===== src/rtl/bpt_pkg.sv =====
// Shared definitions for the branch prediction table controller.
//   - bpt_cnt_e    : 2-bit saturating counter encodings (SNT/WNT/WT/ST)
//   - bpt_upd_t    : queued update record {idx, taken}
//   - bpt_sat_next : counter step for one resolved branch outcome
// The idx field is sized to the largest supported index width; the
// controller zero-extends on push and truncates on pop.
package bpt_pkg;

    localparam int unsigned BPT_IDX_MAX_W = 16;

    typedef enum logic [1:0] {
        SNT = 2'b00,
        WNT = 2'b01,
        WT  = 2'b10,
        ST  = 2'b11
    } bpt_cnt_e;

    typedef struct packed {
        logic [BPT_IDX_MAX_W-1:0] idx;
        logic                     taken;
    } bpt_upd_t;

    function automatic bpt_cnt_e bpt_sat_next(input bpt_cnt_e cur, input logic taken);
        bpt_cnt_e nxt;
        nxt = cur;
        case (cur)
            SNT:     nxt = taken ? WNT : SNT;
            WNT:     nxt = taken ? WT  : SNT;
            WT:      nxt = taken ? ST  : WNT;
            ST:      nxt = taken ? ST  : WT;
            default: nxt = SNT;
        endcase
        return nxt;
    endfunction

endpackage


===== src/rtl/bpt_update_fifo.sv =====
// Update FIFO holding resolved branches until the table port is free.
// Ports:
//   clk, reset            : clock, asynchronous active-high reset
//   push, push_data       : enqueue request (ignored when full)
//   pop, pop_data         : dequeue request (ignored when empty), head entry
//   full, empty, count    : status derived from the registered occupancy
// QDEPTH must be a power of two (>= 2) so the pointers wrap naturally.
module bpt_update_fifo
    import bpt_pkg::*;
#(
    parameter int unsigned QDEPTH = 4,
    parameter int unsigned CNT_W  = $clog2(QDEPTH + 1)
) (
    input  logic             clk,
    input  logic             reset,
    input  logic             push,
    input  bpt_upd_t         push_data,
    input  logic             pop,
    output bpt_upd_t         pop_data,
    output logic             full,
    output logic             empty,
    output logic [CNT_W-1:0] count
);

    localparam int unsigned PTR_W = $clog2(QDEPTH);

    bpt_upd_t         mem_q [QDEPTH];
    bpt_upd_t         mem_d [QDEPTH];
    logic [PTR_W-1:0] wr_ptr_q, wr_ptr_d;
    logic [PTR_W-1:0] rd_ptr_q, rd_ptr_d;
    logic [CNT_W-1:0] count_q, count_d;
    logic             do_push;
    logic             do_pop;

    always_comb begin
        full     = (count_q == CNT_W'(QDEPTH));
        empty    = (count_q == '0);
        do_push  = push && !full;
        do_pop   = pop && !empty;
        mem_d    = mem_q;
        wr_ptr_d = wr_ptr_q;
        rd_ptr_d = rd_ptr_q;
        count_d  = count_q;
        if (do_push) begin
            mem_d[wr_ptr_q] = push_data;
            wr_ptr_d        = wr_ptr_q + PTR_W'(1);
        end
        if (do_pop) begin
            rd_ptr_d = rd_ptr_q + PTR_W'(1);
        end
        case ({do_push, do_pop})
            2'b10:   count_d = count_q + CNT_W'(1);
            2'b01:   count_d = count_q - CNT_W'(1);
            default: count_d = count_q;
        endcase
    end

    always_ff @(posedge clk or posedge reset) begin
        if (reset) begin
            for (int unsigned i = 0; i < QDEPTH; i++) begin
                mem_q[i] <= '0;
            end
            wr_ptr_q <= '0;
            rd_ptr_q <= '0;
            count_q  <= '0;
        end else begin
            mem_q    <= mem_d;
            wr_ptr_q <= wr_ptr_d;
            rd_ptr_q <= rd_ptr_d;
            count_q  <= count_d;
        end
    end

    assign pop_data = mem_q[rd_ptr_q];
    assign count    = count_q;

endmodule


===== src/rtl/bpt_controller.sv =====
// Branch prediction table controller.
// Owns a single-ported table of 2-bit saturating counters and arbitrates the
// port each cycle between a fetch lookup and a queued resolve-side update.
// Priority: forced commit (starvation guard) > lookup > normal commit.
// Ports:
//   clk, reset                      : clock, asynchronous active-high reset
//   pred_req, pred_idx, pred_ready  : lookup handshake
//   pred_valid, prediction          : lookup result, one cycle after accept
//   upd_req, upd_idx, upd_taken     : resolved-branch update handshake
//   upd_ready, q_count              : update FIFO space / occupancy
//   mispredict_cnt                  : only with BPT_MISPREDICT_STATS_EN
// Optional feature macro: BPT_MISPREDICT_STATS_EN
module bpt_controller
    import bpt_pkg::*;
#(
    parameter int unsigned INDEX_W    = 4,
    parameter int unsigned QDEPTH     = 4,
    parameter int unsigned STARVE_MAX = 3
) (
    input  logic                       clk,
    input  logic                       reset,
    input  logic                       pred_req,
    input  logic [INDEX_W-1:0]         pred_idx,
    output logic                       pred_ready,
    output logic                       pred_valid,
    output logic                       prediction,
    input  logic                       upd_req,
    input  logic [INDEX_W-1:0]         upd_idx,
    input  logic                       upd_taken,
    output logic                       upd_ready,
`ifdef BPT_MISPREDICT_STATS_EN
    output logic [15:0]                mispredict_cnt,
`endif
    output logic [$clog2(QDEPTH+1)-1:0] q_count
);

    localparam int unsigned ENTRIES = 2 ** INDEX_W;
    localparam int unsigned CNT_W   = $clog2(QDEPTH + 1);
    localparam int unsigned ST_W    = $clog2(STARVE_MAX + 1);

    bpt_cnt_e           table_q [ENTRIES];
    bpt_cnt_e           table_d [ENTRIES];
    logic [ST_W-1:0]    starve_q, starve_d;
    logic               pred_valid_q, pred_valid_d;
    logic               prediction_q, prediction_d;

    logic               fifo_full;
    logic               fifo_empty;
    bpt_upd_t           push_data;
    bpt_upd_t           head;
    logic [INDEX_W-1:0] head_idx;
    bpt_cnt_e           head_entry;
    logic               force_commit;
    logic               accept;
    logic               commit;

    always_comb begin
        push_data = '{idx: BPT_IDX_MAX_W'(upd_idx), taken: upd_taken};
    end

    bpt_update_fifo #(
        .QDEPTH (QDEPTH),
        .CNT_W  (CNT_W)
    ) u_fifo (
        .clk       (clk),
        .reset     (reset),
        .push      (upd_req),
        .push_data (push_data),
        .pop       (commit),
        .pop_data  (head),
        .full      (fifo_full),
        .empty     (fifo_empty),
        .count     (q_count)
    );

    // Arbitration. Emptiness comes from the registered count, so an update
    // pushed this cycle cannot be committed until the next one.
    always_comb begin
        force_commit = (starve_q == ST_W'(STARVE_MAX)) && !fifo_empty;
        accept       = pred_req && !force_commit;
        commit       = force_commit || (!pred_req && !fifo_empty);
        head_idx     = INDEX_W'(head.idx);
        head_entry   = table_q[head_idx];
    end

    always_comb begin
        table_d = table_q;
        if (commit) begin
            table_d[head_idx] = bpt_sat_next(head_entry, head.taken);
        end

        // Counts cycles where a queued update was denied the port.
        starve_d = starve_q;
        if (fifo_empty || commit) begin
            starve_d = '0;
        end else if (starve_q != ST_W'(STARVE_MAX)) begin
            starve_d = starve_q + ST_W'(1);
        end

        pred_valid_d = accept;
        prediction_d = accept && table_q[pred_idx][1];
    end

    always_ff @(posedge clk or posedge reset) begin
        if (reset) begin
            for (int unsigned i = 0; i < ENTRIES; i++) begin
                table_q[i] <= SNT;
            end
            starve_q     <= '0;
            pred_valid_q <= 1'b0;
            prediction_q <= 1'b0;
        end else begin
            table_q      <= table_d;
            starve_q     <= starve_d;
            pred_valid_q <= pred_valid_d;
            prediction_q <= prediction_d;
        end
    end

    assign pred_ready = !force_commit;
    assign upd_ready  = !fifo_full;
    assign pred_valid = pred_valid_q;
    assign prediction = prediction_q;

`ifdef BPT_MISPREDICT_STATS_EN
    logic [15:0] mispredict_q, mispredict_d;

    always_comb begin
        mispredict_d = mispredict_q;
        if (commit && (head_entry[1] != head.taken) && (mispredict_q != '1)) begin
            mispredict_d = mispredict_q + 16'd1;
        end
    end

    always_ff @(posedge clk or posedge reset) begin
        if (reset) begin
            mispredict_q <= '0;
        end else begin
            mispredict_q <= mispredict_d;
        end
    end

    assign mispredict_cnt = mispredict_q;
`endif

endmodule


===== config.mk =====
export PLATFORM = asap7
export DESIGN_NAME = bpt_controller
export DESIGN_NICKNAME = d
export VERILOG_FILES = /design/src/rtl/bpt_pkg.sv /design/src/rtl/bpt_update_fifo.sv /design/src/rtl/bpt_controller.sv
export SDC_FILE = /design/constraint.sdc
export NUM_CORES = 1
export LEC_CHECK = 0
export ABC_AREA = 1
export BUFFER_PORTS_ARGS = -buffer_cell BUFx2_ASAP7_75t_R
export CAP_MARGIN = 20
export CORE_MARGIN = 2
export CORE_UTILIZATION = 55
export CORNER = TC
export CTS_BUF_LIST = BUFx8_ASAP7_75t_R
export DETAILED_ROUTE_END_ITERATION = 6
export PLACE_DENSITY = 0.75
export SLEW_MARGIN = 25
export SYNTH_ARGS = -nofsm -noshare
export SYNTH_HDL_FRONTEND = slang
export SYNTH_SLANG_ARGS = --single-unit

===== constraint.sdc =====
# times in ps, capacitances in fF
create_clock -name clk -period 946 [get_ports clk]
set_input_delay 189.2 -clock clk [delete_from_list [all_inputs] [get_ports clk]]
set_output_delay 189.2 -clock clk [all_outputs]
set_load 2 [all_outputs]

==> impl_metrics.toml, run 1 <==
[synthesis]
synth_cells = 442
ys_types = 27
ys_top_cells_by_count = "AOI21x1 (71), NOR2x1 (70), INVx1 (68)"
synth_area_leaders = "DFFASRHQNx1 (41%), AOI21x1 (14%), NOR2x1 (11%)"
ys_seq_area_frac = 0.411
yosysTopAreaCellShare = 0.411
ys_ff_latch = 63
syn_area_um2 = 58.1
ys.flop_type = "DFFASRHQNx1"
yosys_warnings = 1
syn_avg_cell_area_um2 = 0.131
ys_async_sr_fraction = 1.00
synth_top_area_cell = "DFFASRHQNx1"
yosysMostFrequentCell = "AOI21x1"

[job]
max_cap_violations = 0

[sta]
period_minus_slack_ps = 540
finalCritPeriodShare = 0.571
max_freq_mhz = 1850
max_slew_margin = 0.373
finalSetupViolations = 0
tns_ps = 0
fin_skew_ps = 4.45
hold_viol = 0
rsz0062_at_grt = "false"
worstMarginPinSlew_ps = 201
slew_violations = 0

[placed_design]
io_buffer_count = 19
place_congestion = 0.581
hpwl_um = 779

[floorplanning]
rows = 37
die_y_um = 14.3
initial_core_util = 0.570
fp.dieArea_um2 = 204
io-pin-count = 20
die_x_um = 14.3
core_area_um2 = 102

[clock_tree]
cts-root-to-sink-buffers = 2
cts_hold_buf = 0
cts.repair.resized = 0
htree_levels = 3
clk_pin_slew_ps = 15
cts_tree = "done"
cts_root_buf = "BUFx8"
cts.sinks = 63
insertion_delay_ps = 54
cts_made_buffers = 9
post-cts-setup-buffers = 0

[grt]
grt_first_pass_wirelength_um = 1730
grt_util_all_layers = 0.0639
grt_pass1_vias = 3644
grt_max_degree = 64
grt_remaining_overflow = 0

[cells_and_area]
drive_gt1_frac = 0.146
diodes = 0
finalNetCount = 536
syn2layout_area_growth_pct = 12.4

[critical_path]
worstSetupEndpointType = "register"
critPathKind = "reg -> reg"
crit_fanout = 16
crit_arrival_ps = 584
cp.required_ps = 990
start_kind = "register"

[detailed_routing]
antenna_left = 0
wl_m4_um = 65
drt-initial-drc-count = 102
vias = 3831
wl_per_cell_um = 1.69
drtPass1Iterations = 2
routed_wl_um = 1010
route.detailed.drc = 0
viasPerCell = 6.37
wl_m3_um = 520
wl_m2_um = 400

[hold_path]
hp-class = "reg -> reg"

[run_status]
status = "finished clean"
-- worst max-delay path: stages, from the launching register on --
cell and delay, ps:
DFFASRHQNx1 115, INVx2 59, NOR2x1 27, OAI21x1 58, NAND2x2 56, NOR2x1 29, INVx1 15, AOI21x1 15
OAI21x1 15, NAND2x1 17, NOR2x1 12, OAI21x1 81, AOI21x1 22
-- kinds of logic (layout without fill, tap and decap cells) --
kind of cell | Yosys count | count (layout) | synth area share
other | 1 | 63 | 0.000753
AND/OR/NAND/NOR | 140 | 140 | 0.215
flip-flops | 63 | 63 | 0.411
AO/OA/AOI/OAI | 150 | 150 | 0.279
buffers and inverters | 82 | 105 | 0.0778
XOR/XNOR | 6 | 6 | 0.0166
-- flip-flops by register name, indices dropped and copies added (netlist names) --
| signal | count |
|---|---|
| u_fifo.count | 3 |
| pred_valid | 1 |
| table_q | 32 |
| starve_q | 2 |
| prediction | 1 |
| u_fifo.rd_ptr_q | 2 |
| u_fifo.mem_q | 20 |
| u_fifo.wr_ptr_q | 2 |
-- metrics by stage --
step / worst slack [ps] / area (um2) / instances / hold WS (ps) / util
detailed placement: 409 / 63.1 / 586 / 70.0 / 0.619
floorplan: 552 / 60.8 / 504 / 67.4 / -
finish: 406 / 65.3 / 601 / 71.4 / 0.640
CTS: 410 / 65.3 / 601 / 71.7 / 0.640
global route: 384 / 65.3 / 601 / 73.0 / 0.640
global placement: 425 / 63.0 / 585 / 71.9 / 0.618
-- metal layers --
metal / part of all wire / GRT usage / vias up
M5: 0.026 / 0.0209 / 0
M4: 0.064 / 0.0174 / 27
M6: 0 / 0 / 0
M2: 0.39 / 0.144 / 2141
M1: - / - / 1515
M3: 0.51 / 0.129 / 148
M7: 0 / 0 / -
-- cell type report --
type	instances	area (um2)
well taps	74	2.16
clock inverters	4	0.262
flip-flops and latches	63	23.9
fillers	587	36.7
clock buffers	11	1.92
inverters	69	3.05
tie cells	63	2.76
repair buffers	21	1.62
multi-input cells	296	29.7
-- worst paths after layout --
kind	startpoint	endpoint	slack, ps	cells past startpoint
worst max-delay path	u_fifo.rd_ptr_q[1]	table_q[6]	406	12
worst max register to register	u_fifo.rd_ptr_q[1]	table_q[6]	406	12
worst min register to register	u_fifo.count[1]	u_fifo.count[1]	71	1
max in group asynchronous	reset	table_q[5]	705	3
worst min-delay path	u_fifo.count[1]	u_fifo.count[1]	71	1
min in group asynchronous	reset	table_q[22]	185	3
-- cell usage in the layout (no fill, tap or decap) --
cell type / instances
AND2x2: 24
AND3x1: 12
AO21x1: 44
AO22x1: 1
AO32x1: 2
AOI21x1: 71
AOI22x1: 1
BUFx2: 19
BUFx3: 1
BUFx6f: 1
BUFx8: 11
DFFASRHQNx1: 63
INVx1: 68
INVx2: 3
INVx3: 1
INVx4: 1
NAND2x1: 28
NAND2x2: 2
NAND3x1: 1
NOR2x1: 70
NOR2x2: 1
OA21x2: 6
OAI21x1: 24
OAI22x1: 1
OR2x2: 1
OR3x1: 1
TIEHIx1: 63
XNOR2x2: 1
XOR2x2: 5
Power of run 1 is not shown: default switching activity piles up to over one toggle a cycle in this logic, so the estimate is an artifact.
==> run 2: changes to the inputs <==
- PLACE_DENSITY: 0.75 -> 0.77
- clock period: 946 -> 470 ps (I/O delays scaled with it)
==> run 2 against run 1 <==
  * Worst setup slack lost 360 ps
  * Sequential share of layout area shrank 0.22 points
  * Die area is the same
  * Sequential cell count is the same
  * Final cell count grew 0.83%
  * Fmax grew 27%
  * Critical path depth grew 1
  * Largest cell class unchanged
==> impl_metrics.toml, run 2 (synthesized netlist as in run 1, its figures left out) <==
[detailed_routing]
antenna_left = 0
wl_m4_um = 82
route.detailed.drc = 0
wl_per_cell_um = 1.70
wl_m3_um = 532
drtPass1Iterations = 4
wl_m2_um = 378
viasPerCell = 6.28
drt-initial-drc-count = 100
top_layer_used = "M5"
routed_wl_um = 1030
vias = 3808

[clock_tree]
htree_levels = 3
cts_tree = "done"
cts_hold_buf = 0
insertion_delay_ps = 54
cts-root-to-sink-buffers = 2
post-cts-setup-buffers = 0
cts_root_buf = "BUFx8"
cts.sinks = 63
cts.repair.resized = 0
clk_pin_slew_ps = 15
cts_made_buffers = 9

[critical_path]
cp.required_ps = 504
start_kind = "register"
crit_buf_inv = 3
crit_fanout = 14
crit_arrival_ps = 461
critPathKind = "reg -> reg"
slowest_stage = "DFFASRHQNx1"
worstSetupEndpointType = "register"
max_stage_delay_ps = 65
crit_chain = "BUFx3 -> NAND2x1 -> NAND2x2 -> NAND2x2 -> NAND2x1 -> INVx1 -> OAI21x1 -> AOI21x1 -> NOR2x1 -> NAND2x1 -> AOI21x1 -> BUFx6f -> AOI21x1"
cp_top_family = "simple AND/OR/NAND/NOR gates"

[grt]
grt_max_degree = 64
grt_first_pass_wirelength_um = 1730
grt_util_all_layers = 0.0633
grt_pass1_vias = 3667
grt_remaining_overflow = 0

[sta]
rsz0062_at_grt = "false"
period_minus_slack_ps = 427
worstMarginPinSlew_ps = 202
hold_viol = 0
max_slew_margin = 0.369
tns_ps = 0
slew_violations = 0
finalSetupViolations = 0
max_freq_mhz = 2340
fin_skew_ps = 3.74
finalCritPeriodShare = 0.908

[cells_and_area]
drive_gt1_frac = 0.152
regMostFlops = "table_q"
final_common_cell = "AOI21x1"
finalNetCount = 540
mostFrequentLayoutCells = "AOI21x1 (71), NOR2x1 (70), INVx1 (69)"
diodes = 0
fillers = 556
syn2layout_area_growth_pct = 13.1
largest_reg_flops = 32

[floorplanning]
die_y_um = 14.3
core_area_um2 = 102
initial_core_util = 0.570
rows = 37
fp.dieArea_um2 = 204
die_x_um = 14.3
io-pin-count = 20

[run_status]
status = "finished clean"

[placed_design]
place_congestion = 0.565
io_buffer_count = 19
hpwl_um = 789

[job]
max_cap_violations = 0

[hold_path]
hp-class = "in -> reg"
## run 2: area by class of cell
type	instances	area, um2	area share
Multi-Input combinational cell	296	29.7	0.451
Sequential cell	63	23.9	0.364
Inverter	69	3.06	0.0466
Tie cell	63	2.76	0.0419
Tap cell	74	2.16	0.0328
Timing Repair Buffer	25	1.97	0.0300
Clock buffer	11	1.92	0.0293
Clock inverter	5	0.292	0.00444
## run 2: worst reg2reg max path: cells and delay by family (launching register included)
| family | cells | stage delay, ps |
|---|---|---|
| simple gates | 6 | 166 |
| buf+inv | 3 | 94 |
| compound gates | 4 | 82 |
| flops | 1 | 65 |
## run 2: final timing paths
check / startpoint / endpoint / slack (ps) / cells after the start
setup / recovery: u_fifo.rd_ptr_q[1] / table_q[3] / 43 / 13
hold / removal: pred_idx[3] / prediction / 53 / 2
setup reg to reg: u_fifo.rd_ptr_q[1] / table_q[3] / 43 / 13
hold reg to reg: u_fifo.count[1] / u_fifo.count[1] / 72 / 1
max in group asynchronous: reset / table_q[11] / 339 / 2
min in group asynchronous: reset / starve_q[0] / 78 / 2
## run 2: metrics by stage
| step | std cells | utilization | area [um2] | worst slack (ps) | hold slack, ps |
|---|---|---|---|---|---|
| global placement | 589 | 0.621 | 63.3 | 53.1 | 71.1 |
| floorplan | 504 | - | 60.8 | 75.6 | 67.4 |
| detailed placement | 589 | 0.621 | 63.3 | 45.0 | 71.9 |
| global route | 606 | 0.644 | 65.7 | 23.2 | 51.0 |
| finish | 606 | 0.644 | 65.7 | 43.4 | 53.1 |
| CTS | 605 | 0.643 | 65.6 | 43.5 | 51.8 |
## run 2: per-layer routing
layer  track usage  up-vias
M7               0        -
M5          0.0223        0
M6               0        0
M3           0.128      176
M4          0.0204       35
M2           0.138     2073
M1               -     1524
Power of run 2 is left out for the same reason.
